===== src/rtl/alu_acc_stream_if.sv =====
// alu_acc_stream_if: request/response bundle between the instruction
// sequencer (master) and the accumulator ALU (slave).
//   Request  : in_valid, in_ready, opcode[3:0], A, B
//   Response : out_valid, out_ready, ALU_Out, flag_z/c/v/err
//   State    : acc (architecturally visible accumulator)
interface alu_acc_stream_if #(
    parameter int WIDTH = 8
);
    logic             in_valid;
    logic             in_ready;
    logic [3:0]       opcode;
    logic [WIDTH-1:0] A;
    logic [WIDTH-1:0] B;
    logic             out_valid;
    logic             out_ready;
    logic [WIDTH-1:0] ALU_Out;
    logic             flag_z;
    logic             flag_c;
    logic             flag_v;
    logic             flag_err;
    logic [WIDTH-1:0] acc;

    modport master (
        output in_valid, opcode, A, B, out_ready,
        input  in_ready, out_valid, ALU_Out, flag_z, flag_c, flag_v, flag_err, acc
    );

    modport slave (
        input  in_valid, opcode, A, B, out_ready,
        output in_ready, out_valid, ALU_Out, flag_z, flag_c, flag_v, flag_err, acc
    );
endinterface


===== src/rtl/alu_acc_stream.sv =====
// alu_acc_stream: WIDTH-generic opcode ALU with an architecturally visible
// accumulator, status flags, valid/ready handshakes on both sides and a
// multi-cycle restoring divider.
// Ports:
//   clk    - rising-edge clock
//   rst_n  - asynchronous active-low reset
//   bus    - alu_acc_stream_if.slave: request (in_valid/in_ready/opcode/A/B),
//            response (out_valid/out_ready/ALU_Out/flags) and acc
// Non-DIV ops produce a result the cycle after accept; DIV takes WIDTH edges.
// A result may be popped and a new op accepted on the same edge.
module alu_acc_stream #(
    parameter int               WIDTH    = 8,
    parameter logic [WIDTH-1:0] ACC_INIT = {WIDTH{1'b0}}
) (
    input  logic              clk,
    input  logic              rst_n,
    alu_acc_stream_if.slave   bus
);

    localparam int               CW         = $clog2(WIDTH);
    localparam logic [CW-1:0]    CNT_LAST_C = CW'(WIDTH - 1);
    localparam logic [WIDTH-1:0] W_C        = WIDTH'(WIDTH);

    localparam logic [3:0] OP_ADD  = 4'd0;
    localparam logic [3:0] OP_SUB  = 4'd1;
    localparam logic [3:0] OP_MUL  = 4'd2;
    localparam logic [3:0] OP_DIV  = 4'd3;
    localparam logic [3:0] OP_ADDA = 4'd4;
    localparam logic [3:0] OP_MULA = 4'd5;
    localparam logic [3:0] OP_MAC  = 4'd6;
    localparam logic [3:0] OP_ROL  = 4'd7;
    localparam logic [3:0] OP_ROR  = 4'd8;
    localparam logic [3:0] OP_LDA  = 4'd9;
    localparam logic [3:0] OP_CLRA = 4'd10;

    typedef enum logic [1:0] {
        ST_IDLE = 2'd0,
        ST_DIV  = 2'd1,
        ST_DONE = 2'd2
    } state_t;

    state_t           state_r;
    logic             out_valid_r;
    logic [WIDTH-1:0] result_r;
    logic             flag_z_r;
    logic             flag_c_r;
    logic             flag_v_r;
    logic             flag_err_r;
    logic [WIDTH-1:0] acc_r;

    // divider working registers
    logic [WIDTH-1:0] div_q_r;
    logic [WIDTH-1:0] div_rem_r;
    logic [WIDTH-1:0] div_b_r;
    logic             div_bz_r;
    logic [CW-1:0]    div_cnt_r;

    logic             in_ready_s;
    logic             accept_s;

    logic [WIDTH-1:0] res_s;
    logic             c_s;
    logic             v_s;
    logic             err_s;
    logic             acc_wr_s;
    logic [WIDTH-1:0] acc_nxt_s;

    logic [WIDTH:0]     sum_ab_s;
    logic [WIDTH:0]     diff_ab_s;
    logic [WIDTH:0]     sum_acc_a_s;
    logic [WIDTH:0]     sum_mac_s;
    logic [2*WIDTH-1:0] prod_ab_s;
    logic [2*WIDTH-1:0] prod_acc_a_s;
    logic [WIDTH-1:0]   sh_s;
    logic [2*WIDTH-1:0] rol_s;
    logic [2*WIDTH-1:0] ror_s;

    logic [WIDTH:0]   rem_sh_s;
    logic [WIDTH:0]   trial_s;
    logic [WIDTH-1:0] rem_nxt_s;
    logic [WIDTH-1:0] q_nxt_s;

    // Ready when idle, or when the held result is being popped this edge.
    assign in_ready_s = (state_r == ST_IDLE) || ((state_r == ST_DONE) && bus.out_ready);
    assign accept_s   = bus.in_valid && in_ready_s;

    assign bus.in_ready  = in_ready_s;
    assign bus.out_valid = out_valid_r;
    assign bus.ALU_Out   = result_r;
    assign bus.flag_z    = flag_z_r;
    assign bus.flag_c    = flag_c_r;
    assign bus.flag_v    = flag_v_r;
    assign bus.flag_err  = flag_err_r;
    assign bus.acc       = acc_r;

    // Single-cycle datapath: result, flags and accumulator update for the presented op.
    always_comb begin
        res_s     = {WIDTH{1'b0}};
        c_s       = 1'b0;
        v_s       = 1'b0;
        err_s     = 1'b0;
        acc_wr_s  = 1'b0;
        acc_nxt_s = acc_r;

        sum_ab_s     = {1'b0, bus.A} + {1'b0, bus.B};
        diff_ab_s    = {1'b0, bus.A} - {1'b0, bus.B};
        prod_ab_s    = {{WIDTH{1'b0}}, bus.A} * {{WIDTH{1'b0}}, bus.B};
        prod_acc_a_s = {{WIDTH{1'b0}}, acc_r} * {{WIDTH{1'b0}}, bus.A};
        sum_acc_a_s  = {1'b0, acc_r} + {1'b0, bus.A};
        sum_mac_s    = {1'b0, acc_r} + {1'b0, prod_ab_s[WIDTH-1:0]};
        // rotate via a doubled word so any amount 0..WIDTH-1 is one shift
        sh_s         = bus.B % W_C;
        rol_s        = {bus.A, bus.A} << sh_s;
        ror_s        = {bus.A, bus.A} >> sh_s;

        case (bus.opcode)
            OP_ADD: begin
                res_s = sum_ab_s[WIDTH-1:0];
                c_s   = sum_ab_s[WIDTH];
                v_s   = (bus.A[WIDTH-1] == bus.B[WIDTH-1]) && (res_s[WIDTH-1] != bus.A[WIDTH-1]);
            end
            OP_SUB: begin
                res_s = diff_ab_s[WIDTH-1:0];
                c_s   = diff_ab_s[WIDTH];
                v_s   = (bus.A[WIDTH-1] != bus.B[WIDTH-1]) && (res_s[WIDTH-1] != bus.A[WIDTH-1]);
            end
            OP_MUL: begin
                res_s = prod_ab_s[WIDTH-1:0];
                c_s   = |prod_ab_s[2*WIDTH-1:WIDTH];
            end
            OP_DIV: begin
                res_s = {WIDTH{1'b0}};
            end
            OP_ADDA: begin
                res_s     = sum_acc_a_s[WIDTH-1:0];
                c_s       = sum_acc_a_s[WIDTH];
                acc_wr_s  = 1'b1;
                acc_nxt_s = sum_acc_a_s[WIDTH-1:0];
            end
            OP_MULA: begin
                res_s     = prod_acc_a_s[WIDTH-1:0];
                c_s       = |prod_acc_a_s[2*WIDTH-1:WIDTH];
                acc_wr_s  = 1'b1;
                acc_nxt_s = prod_acc_a_s[WIDTH-1:0];
            end
            OP_MAC: begin
                res_s     = sum_mac_s[WIDTH-1:0];
                c_s       = (|prod_ab_s[2*WIDTH-1:WIDTH]) || sum_mac_s[WIDTH];
                acc_wr_s  = 1'b1;
                acc_nxt_s = sum_mac_s[WIDTH-1:0];
            end
            OP_ROL: begin
                res_s = rol_s[2*WIDTH-1:WIDTH];
            end
            OP_ROR: begin
                res_s = ror_s[WIDTH-1:0];
            end
            OP_LDA: begin
                res_s     = bus.A;
                acc_wr_s  = 1'b1;
                acc_nxt_s = bus.A;
            end
            OP_CLRA: begin
                res_s     = ACC_INIT;
                acc_wr_s  = 1'b1;
                acc_nxt_s = ACC_INIT;
            end
            default: begin
                res_s = {WIDTH{1'b0}};
                err_s = 1'b1;
            end
        endcase
    end

    // One restoring-division step: shift in the next dividend bit, try to subtract.
    always_comb begin
        rem_sh_s = {div_rem_r, div_q_r[WIDTH-1]};
        trial_s  = rem_sh_s - {1'b0, div_b_r};
        // A zero divisor always "fits", which yields the all-ones quotient.
        if (!trial_s[WIDTH] || div_bz_r) begin
            rem_nxt_s = trial_s[WIDTH-1:0];
            q_nxt_s   = {div_q_r[WIDTH-2:0], 1'b1};
        end else begin
            rem_nxt_s = rem_sh_s[WIDTH-1:0];
            q_nxt_s   = {div_q_r[WIDTH-2:0], 1'b0};
        end
    end

    // Control FSM with registered result, flags, accumulator and out_valid.
    always_ff @(posedge clk or negedge rst_n) begin
        if (!rst_n) begin
            state_r     <= ST_IDLE;
            out_valid_r <= 1'b0;
            result_r    <= {WIDTH{1'b0}};
            flag_z_r    <= 1'b0;
            flag_c_r    <= 1'b0;
            flag_v_r    <= 1'b0;
            flag_err_r  <= 1'b0;
            acc_r       <= ACC_INIT;
            div_q_r     <= {WIDTH{1'b0}};
            div_rem_r   <= {WIDTH{1'b0}};
            div_b_r     <= {WIDTH{1'b0}};
            div_bz_r    <= 1'b0;
            div_cnt_r   <= {CW{1'b0}};
        end else if (accept_s) begin
            if (bus.opcode == OP_DIV) begin
                state_r     <= ST_DIV;
                out_valid_r <= 1'b0;
                div_q_r     <= bus.A;
                div_rem_r   <= {WIDTH{1'b0}};
                div_b_r     <= bus.B;
                div_bz_r    <= (bus.B == {WIDTH{1'b0}});
                div_cnt_r   <= {CW{1'b0}};
            end else begin
                state_r     <= ST_DONE;
                out_valid_r <= 1'b1;
                result_r    <= res_s;
                flag_z_r    <= (res_s == {WIDTH{1'b0}});
                flag_c_r    <= c_s;
                flag_v_r    <= v_s;
                flag_err_r  <= err_s;
                if (acc_wr_s) begin
                    acc_r <= acc_nxt_s;
                end
            end
        end else begin
            case (state_r)
                ST_IDLE: begin
                    state_r <= ST_IDLE;
                end
                ST_DIV: begin
                    div_q_r   <= q_nxt_s;
                    div_rem_r <= rem_nxt_s;
                    div_cnt_r <= div_cnt_r + {{(CW-1){1'b0}}, 1'b1};
                    if (div_cnt_r == CNT_LAST_C) begin
                        state_r     <= ST_DONE;
                        out_valid_r <= 1'b1;
                        result_r    <= q_nxt_s;
                        flag_z_r    <= (q_nxt_s == {WIDTH{1'b0}});
                        flag_c_r    <= 1'b0;
                        flag_v_r    <= 1'b0;
                        flag_err_r  <= div_bz_r;
                    end
                end
                ST_DONE: begin
                    if (bus.out_ready) begin
                        state_r     <= ST_IDLE;
                        out_valid_r <= 1'b0;
                    end
                end
                default: begin
                    state_r     <= ST_IDLE;
                    out_valid_r <= 1'b0;
                end
            endcase
        end
    end

endmodule


===== src/flat_wrapper.sv =====
// flat-port wrapper written by rule: the top's interface ports become plain ports
module alu_acc_stream_flat 
#(
    parameter int               WIDTH    = 8,
    parameter logic [WIDTH-1:0] ACC_INIT = {WIDTH{1'b0}}
)
  (clk, rst_n, bus_in_valid, bus_opcode, bus_A, bus_B, bus_out_ready, bus_in_ready, bus_out_valid, bus_ALU_Out, bus_flag_z, bus_flag_c, bus_flag_v, bus_flag_err, bus_acc);
  alu_acc_stream_if #(.WIDTH(WIDTH)) bus_i ();
  input  logic clk;
  input  logic rst_n;
  input wire logic [$bits(bus_i.in_valid)-1:0] bus_in_valid;
  input wire logic [$bits(bus_i.opcode)-1:0] bus_opcode;
  input wire logic [$bits(bus_i.A)-1:0] bus_A;
  input wire logic [$bits(bus_i.B)-1:0] bus_B;
  input wire logic [$bits(bus_i.out_ready)-1:0] bus_out_ready;
  output wire logic [$bits(bus_i.in_ready)-1:0] bus_in_ready;
  output wire logic [$bits(bus_i.out_valid)-1:0] bus_out_valid;
  output wire logic [$bits(bus_i.ALU_Out)-1:0] bus_ALU_Out;
  output wire logic [$bits(bus_i.flag_z)-1:0] bus_flag_z;
  output wire logic [$bits(bus_i.flag_c)-1:0] bus_flag_c;
  output wire logic [$bits(bus_i.flag_v)-1:0] bus_flag_v;
  output wire logic [$bits(bus_i.flag_err)-1:0] bus_flag_err;
  output wire logic [$bits(bus_i.acc)-1:0] bus_acc;
  assign bus_i.in_valid = bus_in_valid;
  assign bus_i.opcode = bus_opcode;
  assign bus_i.A = bus_A;
  assign bus_i.B = bus_B;
  assign bus_i.out_ready = bus_out_ready;
  assign bus_in_ready = bus_i.in_ready;
  assign bus_out_valid = bus_i.out_valid;
  assign bus_ALU_Out = bus_i.ALU_Out;
  assign bus_flag_z = bus_i.flag_z;
  assign bus_flag_c = bus_i.flag_c;
  assign bus_flag_v = bus_i.flag_v;
  assign bus_flag_err = bus_i.flag_err;
  assign bus_acc = bus_i.acc;
  alu_acc_stream #(.WIDTH(WIDTH), .ACC_INIT(ACC_INIT)) u_core (.clk(clk), .rst_n(rst_n), .bus(bus_i));
endmodule

===== config.mk =====
export PLATFORM = ihp-sg13g2
export DESIGN_NAME = alu_acc_stream_flat
export DESIGN_NICKNAME = d
export VERILOG_FILES = /design/src/rtl/alu_acc_stream_if.sv /design/src/rtl/alu_acc_stream.sv /design/src/flat_wrapper.sv
export SDC_FILE = /design/constraint.sdc
export NUM_CORES = 1
export LEC_CHECK = 0
export ABC_AREA = 0
export BUFFER_PORTS_ARGS = -buffer_cell sg13g2_buf_2
export CAP_MARGIN = 20
export CELL_PAD_IN_SITES_DETAIL_PLACEMENT = 1
export CELL_PAD_IN_SITES_GLOBAL_PLACEMENT = 1
export CORE_AREA = 20 20 291 159
export DETAILED_ROUTE_END_ITERATION = 8
export DIE_AREA = 0 0 311 179
export GPL_ROUTABILITY_DRIVEN = 1
export PLACE_DENSITY = 0.88
export SYNTH_ARGS = -nofsm -noshare
export SYNTH_HDL_FRONTEND = slang
export SYNTH_SLANG_ARGS = --single-unit

===== constraint.sdc =====
create_clock -name clk -period 2.54 [get_ports clk]
set_input_delay 0.127 -clock clk [delete_from_list [all_inputs] [get_ports clk]]
set_output_delay 0.127 -clock clk [all_outputs]
set_load 0.1 [all_outputs]

==> results of run 1 <==
## sequential cells by signal, summed over array words and instances, names as in the netlist
signal and count:
u_core.bus.flag_z 1, u_core.div_bz_r 1, u_core.bus.flag_err 1, u_core.bus.ALU_Out 8
u_core.div_rem_r 8, u_core.div_q_r 8, u_core.div_b_r 8, u_core.bus.flag_v 1
u_core.state_r 2, u_core.div_cnt_r 3, u_core.bus.acc 8, u_core.bus.out_valid 1
u_core.bus.flag_c 1
## worst max-delay path, stage by stage
cell     delay [ns]
buf_2          0.10
buf_2          0.12
buf_8          0.10
buf_2          0.12
buf_1          0.15
o21ai_1        0.10
o21ai_1        0.13
buf_2          0.16
inv_1          0.09
a21oi_2        0.12
a21oi_2        0.09
o21ai_1        0.22
nand3_1        0.18
a21o_1         0.19
o21ai_1        0.16
nand2_1        0.11
xnor2_1        0.12
o21ai_1        0.14
or4_1          0.25
o21ai_1        0.19
## per-stage QoR
stage / setup WS, ns / std cells
after global routing: -0.5218 / 1955
after global placement: -0.2943 / 1865
after floorplan: -0.03122 / 1610
after CTS: -0.04766 / 1914
final: -0.3996 / 1955
after detailed placement: -0.4708 / 1865
## where the power goes
| group | total, mW | switching [mW] | internal (mW) |
|---|---|---|---|
| clock network | 0.557 | 0.279 | 0.277 |
| logic | 8.50 | 5.07 | 3.43 |
| registers | 1.75 | 0.245 | 1.50 |
| total | 10.8 | 5.60 | 5.21 |
## repair_timing
item / 4_1_cts / 5_1_grt
setup buffers: 33 / 42
gates cloned: 0 / 0
pin swaps: 32 / 77
setup endpoints to repair: 7 / 16
resized for setup: 27 / 63
## per-layer routing
layer | GRT usage (%) | part of all wire, % | vias up
Metal1 | - | - | 6115
Metal2 | 36.08 | 45 | 6682
Metal3 | 22.47 | 41 | 1226
Metal4 | 2.080 | 14 | 81
Metal5 | 0.2192 | 1.2 | -
## placed cells by master, fill, tap and decap left out, types with 3 or more instances in the layout
cell type | netlist | final
a21o_1 | 32 | 32
a21oi_1 | 106 | 90
a21oi_2 | 2 | 18
a221oi_1 | 29 | 29
a22oi_1 | 44 | 44
and2_1 | 61 | 60
and3_1 | 10 | 10
buf_1 | 113 | 361
buf_2 | 34 | 118
buf_4 | 13 | 9
buf_8 | 17 | 31
dfrbpq_1 | 51 | 46
dfrbpq_2 | 0 | 5
inv_1 | 37 | 42
mux2_1 | 52 | 50
nand2_1 | 234 | 220
nand2_2 | 3 | 17
nand2b_1 | 30 | 29
nand3_1 | 49 | 49
nand3b_1 | 7 | 7
nand4_1 | 22 | 22
nor2_1 | 147 | 137
nor2_2 | 0 | 10
nor2b_1 | 34 | 34
nor3_1 | 51 | 47
nor3_2 | 0 | 4
nor4_1 | 9 | 6
nor4_2 | 0 | 3
o21ai_1 | 163 | 163
or2_1 | 33 | 33
or3_1 | 9 | 9
xnor2_1 | 151 | 151
xor2_1 | 58 | 58
## how the worst max path moves through the flow
stage	from	endpoint	cells after the start
final	bus_A[2]	u_core.bus.flag_z$_DFFE_PN0P_	20
after global routing	u_core.bus.acc[1]$_DFFE_PN0P_	u_core.bus.flag_c$_DFFE_PN0P_	23
after CTS	u_core.bus.acc[1]$_DFFE_PN0P_	u_core.bus.flag_c$_DFFE_PN0P_	22
after detailed placement	bus_A[3]	u_core.bus.flag_z$_DFFE_PN0P_	18
after global placement	bus_A[2]	u_core.bus.flag_z$_DFFE_PN0P_	17
after floorplan	u_core.bus.acc[5]$_DFFE_PN0P_	u_core.bus.flag_c$_DFFE_PN0P_	17
## area by class of cell
class | instances | area [µm²] | area share, %
Sequential cell | 51 | 2508 | 11.84
Multi-Input combinational cell | 1341 | 13880 | 65.52
Clock buffer | 11 | 226.8 | 1.071
Timing Repair Buffer | 508 | 4326 | 20.42
Clock inverter | 5 | 27.22 | 0.1285
Inverter | 39 | 215.9 | 1.019
## logic make-up (layout without fill, tap and decap cells)
logic type,after synthesis,count (layout)
AND/OR/NAND/NOR,704,704
AO/OA/AOI/OAI,376,376
buffers and inverters,218,563
XOR/XNOR,209,209
multiplexers,52,52
flip-flops,51,51
==> metrics.json, run 1 <==
{
  "outcome": {"value": "finished with violations"},
  "violations": {"value": "setup timing"},
  "final_layout_size_suffix_gt1_share": {"value": 11.41, "unit": "%"},
  "globalRoute.totalOverflow": {"value": 0},
  "worst_r2r_endpoint": {"value": "u_core.bus.flag_c$_DFFE_PN0P_"},
  "cts-hold-fix-buffers": {"value": 0},
  "max_clock_freq": {"value": 0.3402, "unit": "GHz"},
  "clock-root-buffer": {"value": "buf_8"},
  "max_cap_violations": {"value": 0},
  "global_route.usage.total": {"value": 14.72, "unit": "%"},
  "reg2regPathDepth": {"value": 23},
  "worstReg2RegStart": {"value": "u_core.bus.acc[1]$_DFFE_PN0P_"},
  "drt_drc": {"value": 0},
  "utilization_of_the_core_after_routing": {"value": 57.50, "unit": "%"},
  "timing.final.ws_setup": {"value": -0.3996, "unit": "ns"},
  "synthTopCellsByArea": {"value": "dfrbpq_1 (14%), xnor2_1 (12%), nand2_1 (9.4%)"},
  "timing.critical_path.to_type": {"value": "flip-flop"},
  "final-max-slew-violation-count": {"value": 0},
  "die_area": {"value": 0.05567, "unit": "mm²"},
  "grt_setup_unrepaired": {"value": "yes"},
  "fin_nets": {"value": 1974},
  "drt_pass1_iterations": {"value": 5},
  "timing.max_slew.rel_slack": {"value": 80.83, "unit": "%"},
  "route.vias.total": {"value": 14104},
  "hold_slack": {"value": 0.1353, "unit": "ns"},
  "grt_max_degree": {"value": 9},
  "routedLengthmetal2": {"value": 31310, "unit": "µm"},
  "max-vdd-ir-drop": {"value": 0.01184, "unit": "V"},
  "final.period_utilization": {"value": 115.7, "unit": "%"},
  "post_drt_via_cell_ratio": {"value": 7.214},
  "port_buffers": {"value": 45},
  "finalHoldViolations": {"value": 0},
  "critPathMaxFanout": {"value": 7},
  "h-tree-depth": {"value": 3},
  "detail_route.wirelength": {"value": 70130, "unit": "µm"},
  "ff2ff_setup_slack": {"value": -0.36, "unit": "ns"},
  "tritoncts": {"value": "built"},
  "setup_viol_count_final": {"value": 9},
  "yosysWarnings": {"value": 1},
  "cts_buffers": {"value": 9},
  "place_hpwl": {"value": 49190, "unit": "µm"},
  "die_y": {"value": 179, "unit": "µm"},
  "power.density": {"value": 510.1, "unit": "mW/mm²"},
  "synth_comb_area_leader": {"value": "simple AND/OR/NAND/NOR gates"},
  "yosys.area_share.simple": {"value": 32.38, "unit": "%"},
  "grt_pass1_wl": {"value": 95570, "unit": "µm"},
  "synth_cell_types": {"value": 34},
  "worstHoldPathType": {"value": "primary input to async pin"},
  "report.power.total": {"value": 10.81, "unit": "mW"},
  "worst_setup_path_start_kind": {"value": "primary input"},
  "syn-mean-instance-area": {"value": 11.28, "unit": "µm²"},
  "finalClockSkew": {"value": 0.01148, "unit": "ns"},
  "critPathArrivalTime": {"value": 2.96, "unit": "ns"},
  "clock_latency_on_the_worst_skew_pair": {"value": 0.19, "unit": "ns"},
  "syn_to_final_growth": {"value": 16.68, "unit": "%"},
  "layout.filler_cells": {"value": 2930},
  "post-synth-top-area-fraction": {"value": 13.76, "unit": "%"},
  "postRouteAntennaNets": {"value": 0},
  "yosys.area.top_type": {"value": "dfrbpq_1"},
  "synth_xor_xnor_area_share": {"value": 16.71, "unit": "%"},
  "clk_pin_slew": {"value": 0.04, "unit": "ns"},
  "leakagePower": {"value": 837.1, "unit": "nW"},
  "netlist_top_cells_count": {"value": "nand2_1 (234), o21ai_1 (163), xnor2_1 (151)"},
  "postPlaceCellArea": {"value": 0.01988, "unit": "mm²"},
  "finalCriticalPeriod": {"value": 2.940, "unit": "ns"},
  "floorplan.tapcells": {"value": 0},
  "n_antenna_cell": {"value": 0},
  "stdcell_area": {"value": 0.02118, "unit": "mm²"},
  "sum_of_negative_setup_slack": {"value": -2.078, "unit": "ns"},
  "cts.sink_count": {"value": 51},
  "crit_type": {"value": "primary input to flip-flop"},
  "gp_congestion": {"value": 0.5626},
  "synth.cell_area": {"value": 0.01815, "unit": "mm²"},
  "synth_cells": {"value": 1610},
  "detailedRoute.firstIterationViolations": {"value": 1584},
  "cts_buffer_depth": {"value": 2},
  "num_io_pins": {"value": 46},
  "synth_compound_area_share": {"value": 20.79, "unit": "%"},
  "metal3_length": {"value": 28480, "unit": "µm"},
  "tightest_slew": {"value": 0.4808, "unit": "ns"},
  "postSynthNetCount": {"value": 1634},
  "synth.yosys.seq_area_share": {"value": 13.76, "unit": "%"},
  "num_rows": {"value": 36},
  "ys.flop_type": {"value": "dfrbpq_1"},
  "yosys-mux-area-fraction": {"value": 5.198, "unit": "%"},
  "die_x": {"value": 311, "unit": "µm"},
  "metal4_length": {"value": 9495, "unit": "µm"},
  "cp_data_required_time": {"value": 2.56, "unit": "ns"},
  "coreArea": {"value": 0.03684, "unit": "mm²"},
  "synth.ff_latch_count": {"value": 51},
  "grt_antenna_before_repair": {"value": 0},
  "synth_most_common_cell": {"value": "nand2_1"},
  "initial_core_util": {"value": 49.28, "unit": "%"},
  "pins_over_their_fanout_limit": {"value": 0},
  "grt_pass1_vias": {"value": 13021},
  "drt-wirelength-per-cell": {"value": 35.87, "unit": "µm"}
}
No activity file was read; power rests on OpenSTA's default activity.
==> inputs of run 2 (changes only) <==
--- a/constraint.sdc
+++ b/constraint.sdc
@@ -3,2 +3,2 @@
 set_output_delay 0.127 -clock clk [all_outputs]
-set_load 0.1 [all_outputs]
+set_load 0.01 [all_outputs]
==> run 2 against run 1 <==
  * Clock skew decreased by 0.0044 ns
  * Final cell count decreased by 4.5%
  * Critical path depth decreased by 3
  * Sequential power shrank 2%
  * Largest power group unchanged
  * Register-to-register slack improved by 0.23 ns
  * Wire length is 13% lower
  * The run still ends with setup timing unresolved
  * Flip-flop and latch count is the same
  * Non-clock buffer count decreased by 86
  * Critical endpoint is now u_core.bus.flag_c$_DFFE_PN0P_
==> metrics.json, run 2 (synthesized netlist as in run 1, its figures left out) <==
{
  "outcome": {"value": "finished with violations"},
  "violations": {"value": "setup timing"},
  "cts_buffers": {"value": 9, "change": "unchanged"},
  "tritoncts": {"value": "built"},
  "finalHoldViolations": {"value": 0, "change": "unchanged"},
  "floorplan.tapcells": {"value": 0, "change": "unchanged"},
  "grt_pass1_vias": {"value": 12463, "change": "-4.3%"},
  "final.period_utilization": {"value": 105.2, "unit": "%", "change": "-10 points"},
  "cts_buffer_depth": {"value": 2, "change": "unchanged"},
  "critPathMaxFanout": {"value": 8, "change": "+1"},
  "timing.max_slew.rel_slack": {"value": 81.55, "unit": "%", "change": "+0.72 points"},
  "worstHoldPathType": {"value": "primary input to flip-flop"},
  "path_common_cell": {"value": "and2_1"},
  "die_area": {"value": 0.05567, "unit": "mm²", "change": "unchanged"},
  "num_io_pins": {"value": 46, "change": "unchanged"},
  "finalClockSkew": {"value": 0.007113, "unit": "ns", "change": "-0.004366 ns"},
  "report.power.total": {"value": 9.434, "unit": "mW", "change": "-13%"},
  "die_x": {"value": 311, "unit": "µm", "change": "unchanged"},
  "detailedRoute.firstIterationViolations": {"value": 1121, "change": "-29%"},
  "cellInternalPower": {"value": 4.843, "unit": "mW", "change": "-7.0%"},
  "cts.sink_count": {"value": 51, "change": "unchanged"},
  "drt_drc": {"value": 0, "change": "unchanged"},
  "grt_setup_unrepaired": {"value": "yes"},
  "syn_to_final_growth": {"value": 12.27, "unit": "%"},
  "timing.critical_path.to_type": {"value": "flip-flop"},
  "global_route.usage.total": {"value": 13.52, "unit": "%", "change": "-1.2 points"},
  "h-tree-depth": {"value": 3, "change": "unchanged"},
  "place_ws": {"value": -0.2362, "unit": "ns", "change": "+0.2346 ns"},
  "layout.filler_cells": {"value": 2967, "change": "+1.3%"},
  "n_antenna_cell": {"value": 0, "change": "unchanged"},
  "final-max-slew-violation-count": {"value": 0, "change": "unchanged"},
  "clockPowerShare": {"value": 5.3, "unit": "%", "change": "about the same"},
  "finalCriticalPeriod": {"value": 2.673, "unit": "ns", "change": "-0.2665 ns"},
  "combPwrFrac": {"value": 76.6, "unit": "%", "change": "-2.1 points"},
  "timing.final.ws_setup": {"value": -0.1331, "unit": "ns", "change": "+0.2665 ns"},
  "grt_pass1_wl": {"value": 88940, "unit": "µm", "change": "-6.9%"},
  "setup_viol_count_final": {"value": 4, "change": "-5"},
  "mostFrequentLayoutCells": {"value": "buf_1 (305), nand2_1 (223), o21ai_1 (163)"},
  "cpMaxStageDelayCell": {"value": "a221oi_1"},
  "timing.critical_path.cells": {"value": "buf_8 > and2_1 > or3_1 > a221oi_1 > xor2_1 > buf_8 > a22oi_1 > or2_1 > nand4_1 > xnor2_1 > and2_1 > mux2_1 > mux2_1 > a21oi_2 > nor4_2 > and2_1 > a22oi_1"},
  "max-vdd-ir-drop": {"value": 0.01047, "unit": "V", "change": "-12%"},
  "crit_path_max_incr_delay": {"value": 0.25, "unit": "ns", "change": "about the same"},
  "clock-root-buffer": {"value": "buf_8"},
  "cp_data_required_time": {"value": 2.60, "unit": "ns", "change": "+0.04 ns"},
  "clk_pin_slew": {"value": 0.04, "unit": "ns", "change": "about the same"},
  "port_buffers": {"value": 45, "change": "unchanged"},
  "p_sw_share": {"value": 48.66, "unit": "%", "change": "-3.1 points"},
  "drt_pass1_iterations": {"value": 5, "change": "unchanged"},
  "crit_type": {"value": "flip-flop to flip-flop"},
  "post_drt_via_cell_ratio": {"value": 6.929, "change": "-4.0%"},
  "grt_max_degree": {"value": 9, "change": "unchanged"},
  "die_y": {"value": 179, "unit": "µm", "change": "unchanged"},
  "grt_antenna_before_repair": {"value": 0, "change": "unchanged"},
  "pins_over_their_fanout_limit": {"value": 0, "change": "unchanged"},
  "max_clock_freq": {"value": 0.3741, "unit": "GHz", "change": "+10%"},
  "leakagePower": {"value": 884.6, "unit": "nW", "change": "+5.7%"},
  "tightest_slew": {"value": 0.4626, "unit": "ns", "change": "-0.01817 ns"},
  "power.density": {"value": 462.9, "unit": "mW/mm²", "change": "-9.3%"},
  "initial_core_util": {"value": 49.28, "unit": "%", "change": "unchanged"},
  "route.vias.total": {"value": 12937, "change": "-8.3%"},
  "place_hpwl": {"value": 47430, "unit": "µm", "change": "-3.6%"},
  "detail_route.wirelength": {"value": 60930, "unit": "µm", "change": "-13%"},
  "gp_congestion": {"value": 0.5268, "change": "-6.4%"},
  "max_cap_violations": {"value": 0, "change": "unchanged"},
  "most_common_library_cell_in_the_layout_ignoring_fill_and_taps": {"value": "buf_1"},
  "coreArea": {"value": 0.03684, "unit": "mm²", "change": "unchanged"},
  "drt-wirelength-per-cell": {"value": 32.64, "unit": "µm", "change": "-9.0%"},
  "fin_nets": {"value": 1888, "change": "-4.4%"},
  "netSwitchingPower": {"value": 4.590, "unit": "mW", "change": "-18%"},
  "cts-hold-fix-buffers": {"value": 0, "change": "unchanged"},
  "final_layout_size_suffix_gt1_share": {"value": 9.320, "unit": "%", "change": "-2.1 points"},
  "postRouteAntennaNets": {"value": 0, "change": "unchanged"},
  "clock_latency_on_the_worst_skew_pair": {"value": 0.19, "unit": "ns", "change": "about the same"},
  "num_rows": {"value": 36, "change": "unchanged"},
  "power.share.sequential": {"value": 18.1, "unit": "%", "change": "+1.9 points"},
  "critPathArrivalTime": {"value": 2.73, "unit": "ns", "change": "-0.23 ns"},
  "worst_setup_path_start_kind": {"value": "flip-flop"},
  "globalRoute.totalOverflow": {"value": 0, "change": "unchanged"}
}
[run 2: area by class of cell]
type | count | area, µm² | share of cell area, %
Inverter | 39 | 215.9 | 1.059
Multi-Input combinational cell | 1341 | 13820 | 67.81
Timing Repair Buffer | 422 | 3600 | 17.66
Clock inverter | 5 | 27.22 | 0.1335
Sequential cell | 51 | 2506 | 12.29
Clock buffer | 9 | 212.3 | 1.042
[run 2: timing repair]
item                       4_1_cts  5_1_grt
resized for setup               20       49
pin swaps                       19       63
setup endpoints to repair       12       15
setup buffers                   11       35
[run 2: metrics by stage]
step / setup TNS, ns / hold slack (ns) / instances / cell area [µm²] / util, %
after floorplan: 0 / 0.2240 / 1610 / 18150 / -
after global placement: -0.4392 / 0.2756 / 1808 / 19460 / 52.82
after detailed placement: -1.334 / 0.2820 / 1808 / 19460 / 52.82
after CTS: -0.004558 / 0.1399 / 1833 / 19880 / 53.95
after global routing: -1.281 / 0.1364 / 1867 / 20380 / 55.32
final: -0.2658 / 0.1561 / 1867 / 20380 / 55.32
[run 2: worst paths after layout]
path / slack (ns) / from / cells past startpoint / endpoint
max in group asynchronous: 1.59 / rst_n / 4 / u_core.div_rem_r[4]$_DFFE_PN0P_
min reg2reg: 0.29 / u_core.bus.ALU_Out[5]$_DFFE_PN0P_ / 2 / u_core.bus.ALU_Out[5]$_DFFE_PN0P_
max: -0.13 / u_core.bus.acc[1]$_DFFE_PN0P_ / 17 / u_core.bus.flag_c$_DFFE_PN0P_
min: 0.16 / bus_out_ready / 3 / u_core.state_r[1]$_DFFE_PN0P_
min in group asynchronous: 0.19 / rst_n / 1 / u_core.bus.ALU_Out[0]$_DFFE_PN0P_
max reg2reg: -0.13 / u_core.bus.acc[1]$_DFFE_PN0P_ / 17 / u_core.bus.flag_c$_DFFE_PN0P_
[run 2: power by group through the flow]
| stage | sequential (mW) | combinational, mW | clock (mW) |
|---|---|---|---|
| final | 1.71 | 7.23 | 0.500 |
| after global routing | 1.73 | 7.77 | 0.530 |
| after CTS | 1.69 | 6.64 | 0.498 |
| after detailed placement | 1.69 | 6.45 | 0 |
| after global placement | 1.67 | 5.99 | 0 |
| after floorplan | 1.61 | 4.55 | 0 |
[run 2: worst max-delay path, delay by kind of cell (launching register included)]
family                 cells  cell delay (ns)
flip-flops                 1             0.22
AO/OA/AOI/OAI              4             0.48
multiplexers               2             0.23
XOR/XNOR                   2             0.38
buffers and inverters      2             0.24
AND/OR/NAND/NOR            7             0.99
[run 2: metal layers]
metal	GRT usage [%]	up-vias	routed length, µm
Metal1	-	5944	-
Metal2	32.28	6063	27920
Metal3	21.89	879	26800
Metal4	1.016	51	5629
Metal5	0.2740	-	588
==> inputs of run 3 (changes only) <==
Settings changed: REMOVE_ABC_BUFFERS set to 1.
==> run 3 against run 2 <==
  * The flow still finishes with violations (setup timing)
  * Total power up 3.4%
  * Design area up 4.0%
  * Clock skew down 0.0025 ns
  * Clock-buffer cell count unchanged
  * Sequential power about the same
  * Die area unchanged
  * Non-clock buffer count up 101
  * Sequential share of layout area down 0.47 points
  * Via count up 0.33%
  * Register-to-register slack about the same
  * Global-route usage down 0.18 points
  * Final cell count up 5.4%
  * Largest power group unchanged
==> metrics.json, run 3 (synthesized netlist as in run 1, its figures left out) <==
{
  "outcome": {"value": "finished with violations"},
  "violations": {"value": "setup timing"},
  "crit_type": {"value": "flip-flop to flip-flop"},
  "finalHoldViolations": {"value": 0, "change": "unchanged"},
  "mostFrequentLayoutCells": {"value": "buf_1 (382), nand2_1 (218), o21ai_1 (163)"},
  "cts-hold-fix-buffers": {"value": 0, "change": "unchanged"},
  "num_io_pins": {"value": 46, "change": "unchanged"},
  "crit_path_max_incr_delay": {"value": 0.23, "unit": "ns", "change": "-0.02 ns"},
  "floorplan.tapcells": {"value": 0, "change": "unchanged"},
  "power.density": {"value": 459.9, "unit": "mW/mm²", "change": "-0.64%"},
  "setup_viol_count_final": {"value": 7, "change": "+3"},
  "drt_drc": {"value": 0, "change": "unchanged"},
  "cts.sink_count": {"value": 51, "change": "unchanged"},
  "drt_pass1_iterations": {"value": 7, "change": "+2"},
  "postRouteAntennaNets": {"value": 0, "change": "unchanged"},
  "syn_to_final_growth": {"value": 16.79, "unit": "%"},
  "coreArea": {"value": 0.03684, "unit": "mm²", "change": "unchanged"},
  "initial_core_util": {"value": 49.28, "unit": "%", "change": "unchanged"},
  "metal3_length": {"value": 28140, "unit": "µm", "change": "+5.0%"},
  "gp_congestion": {"value": 0.5450, "change": "+3.5%"},
  "tightest_slew": {"value": 0.4463, "unit": "ns", "change": "-0.01628 ns"},
  "worstHoldPathType": {"value": "primary input to async pin"},
  "final.period_utilization": {"value": 105.2, "unit": "%", "change": "about the same"},
  "critPathMaxFanout": {"value": 8, "change": "unchanged"},
  "globalRoute.totalOverflow": {"value": 0, "change": "unchanged"},
  "clock-root-buffer": {"value": "buf_8"},
  "sum_of_negative_setup_slack": {"value": -0.3973, "unit": "ns", "change": "-0.1315 ns"},
  "grt_setup_unrepaired": {"value": "yes"},
  "final_layout_size_suffix_gt1_share": {"value": 10.21, "unit": "%", "change": "+0.89 points"},
  "place_hpwl": {"value": 48130, "unit": "µm", "change": "+1.5%"},
  "global_route.usage.total": {"value": 13.34, "unit": "%", "change": "-0.18 points"},
  "final-max-slew-violation-count": {"value": 0, "change": "unchanged"},
  "clock_latency_on_the_worst_skew_pair": {"value": 0.18, "unit": "ns", "change": "about the same"},
  "grt_max_degree": {"value": 9, "change": "unchanged"},
  "timing.max_slew.rel_slack": {"value": 82.20, "unit": "%", "change": "+0.65 points"},
  "grt_pass1_vias": {"value": 12610, "change": "+1.2%"},
  "detail_route.wirelength": {"value": 60140, "unit": "µm", "change": "-1.3%"},
  "critPathArrivalTime": {"value": 2.72, "unit": "ns", "change": "about the same"},
  "metal4_length": {"value": 4146, "unit": "µm", "change": "-26%"},
  "post_drt_via_cell_ratio": {"value": 6.596, "change": "-4.8%"},
  "seq_area": {"value": 0.002508, "unit": "mm²", "change": "about the same"},
  "route.vias.total": {"value": 12980, "change": "+0.33%"},
  "pins_over_their_fanout_limit": {"value": 0, "change": "unchanged"},
  "report.power.total": {"value": 9.751, "unit": "mW", "change": "+3.4%"},
  "multiInputGateArea": {"value": 0.01380, "unit": "mm²", "change": "-0.14%"},
  "h-tree-depth": {"value": 3, "change": "unchanged"},
  "fin_nets": {"value": 1989, "change": "+5.3%"},
  "drt-wirelength-per-cell": {"value": 30.56, "unit": "µm", "change": "-6.4%"},
  "top_signal_layer_used": {"value": "Metal5"},
  "path_common_cell": {"value": "buf_1"},
  "cp_data_required_time": {"value": 2.59, "unit": "ns", "change": "about the same"},
  "die_x": {"value": 311, "unit": "µm", "change": "unchanged"},
  "finalCriticalPeriod": {"value": 2.672, "unit": "ns", "change": "-0.001424 ns"},
  "max_clock_freq": {"value": 0.3743, "unit": "GHz", "change": "about the same"},
  "timing.final.ws_setup": {"value": -0.1317, "unit": "ns", "change": "+0.001424 ns"},
  "max-vdd-ir-drop": {"value": 0.01261, "unit": "V", "change": "+20%"},
  "most_common_library_cell_in_the_layout_ignoring_fill_and_taps": {"value": "buf_1"},
  "grt_pass1_wl": {"value": 87950, "unit": "µm", "change": "-1.1%"},
  "cpMaxStageDelayCell": {"value": "dfrbpq_2"},
  "finalClockSkew": {"value": 0.004566, "unit": "ns", "change": "-0.002547 ns"},
  "max_cap_violations": {"value": 0, "change": "unchanged"},
  "tritoncts": {"value": "built"},
  "detailedRoute.firstIterationViolations": {"value": 961, "change": "-14%"},
  "timing.critical_path.to_type": {"value": "flip-flop"},
  "leakagePower": {"value": 828.9, "unit": "nW", "change": "-6.3%"},
  "die_y": {"value": 179, "unit": "µm", "change": "unchanged"},
  "cts_buffer_depth": {"value": 2, "change": "unchanged"},
  "die_area": {"value": 0.05567, "unit": "mm²", "change": "unchanged"},
  "routedLengthmetal2": {"value": 27410, "unit": "µm", "change": "-1.8%"},
  "timing.critical_path.cells": {"value": "buf_4 > buf_1 > nor2_1 > nor3_1 > a221oi_1 > a21oi_1 > a21oi_2 > a21oi_2 > o21ai_1 > buf_1 > buf_1 > nand2_1 > xnor2_1 > a221oi_1 > buf_2 > nand4_1 > nor4_2 > nand2_1 > o21ai_1"},
  "clk_pin_slew": {"value": 0.04, "unit": "ns", "change": "about the same"},
  "n_antenna_cell": {"value": 0, "change": "unchanged"},
  "grt_antenna_before_repair": {"value": 0, "change": "unchanged"},
  "num_rows": {"value": 36, "change": "unchanged"},
  "port_buffers": {"value": 45, "change": "unchanged"},
  "worst_setup_path_start_kind": {"value": "flip-flop"},
  "cts_buffers": {"value": 9, "change": "unchanged"},
  "layout.filler_cells": {"value": 3017, "change": "+1.7%"}
}
[run 3: cell types whose count changed in the layout (fill, tap and decap cells not counted), moves of 2 or more]
cell	previous run	this run
nor3_1	46	48
nand2_2	14	19
nor3_2	5	3
buf_4	13	15
nand2_1	223	218
buf_2	88	108
a21oi_2	14	10
a21oi_1	94	98
buf_1	305	382
[run 3: what timing repair did]
action / 4_1_cts / 5_1_grt
setup buffers: 32 / 38
pin swaps: 40 / 71
gates resized for setup: 22 / 79
endpoints found under the setup margin: 6 / 9
gates cloned: 0 / 0
[run 3: area by class of cell]
cell class / count / share of cell area [%]
clock inverter: 5 / 0.1284
timing repair buffer: 523 / 20.93
clock buffer: 9 / 1.001
inverter: 39 / 1.018
multi-input combinational: 1341 / 65.09
sequential: 51 / 11.83
[run 3: through the flow]
step           util [%]  area [µm²]  worst slack (ns)  instances  hold slack (ns)
6_report          57.55       21200           -0.1317       1968           0.1661
4_1_cts           55.69       20520         -0.008774       1934           0.1588
5_1_grt           57.55       21200           -0.2810       1968           0.1593
2_1_floorplan         -       16340           0.05513       1431           0.2240
3_3_place_gp      54.15       19950           -0.1168       1888           0.2728
3_5_place_dp      54.15       19950           -0.3069       1888           0.2824
[run 3: layer usage]
layer	vias up	track usage, %
Metal1	6152	-
Metal2	6080	30.55
Metal3	720	23.12
Metal4	28	0.4605
Metal5	-	0.1461
[run 3: worst max-delay path: cells and delay by family (launching register included)]
family	cells	cell delay, ns
simple gates	6	0.73
buf+inv	5	0.58
flops	1	0.23
xor+xnor	1	0.12
compound gates	7	0.86
[run 3: report_power, final]
group          switching, mW  internal [mW]
logic                   4.16           3.39
registers              0.210           1.50
clock network          0.219          0.267
[run 3: path summary, 6_finish.rpt]
path / from / endpoint / slack (ns) / cells after the start
worst max-delay path: u_core.bus.acc[0]$_DFFE_PN0P_ / u_core.bus.flag_z$_DFFE_PN0P_ / -0.13 / 19
worst min-delay path: rst_n / u_core.bus.acc[7]$_DFFE_PN0P_ / 0.17 / 1
worst max register to register: u_core.bus.acc[0]$_DFFE_PN0P_ / u_core.bus.flag_z$_DFFE_PN0P_ / -0.13 / 19
worst min register to register: u_core.bus.ALU_Out[3]$_DFFE_PN0P_ / u_core.bus.ALU_Out[3]$_DFFE_PN0P_ / 0.28 / 2
max in group asynchronous: rst_n / u_core.div_rem_r[3]$_DFFE_PN0P_ / 1.64 / 4
min in group clk: bus_out_ready / u_core.state_r[1]$_DFFE_PN0P_ / 0.20 / 3
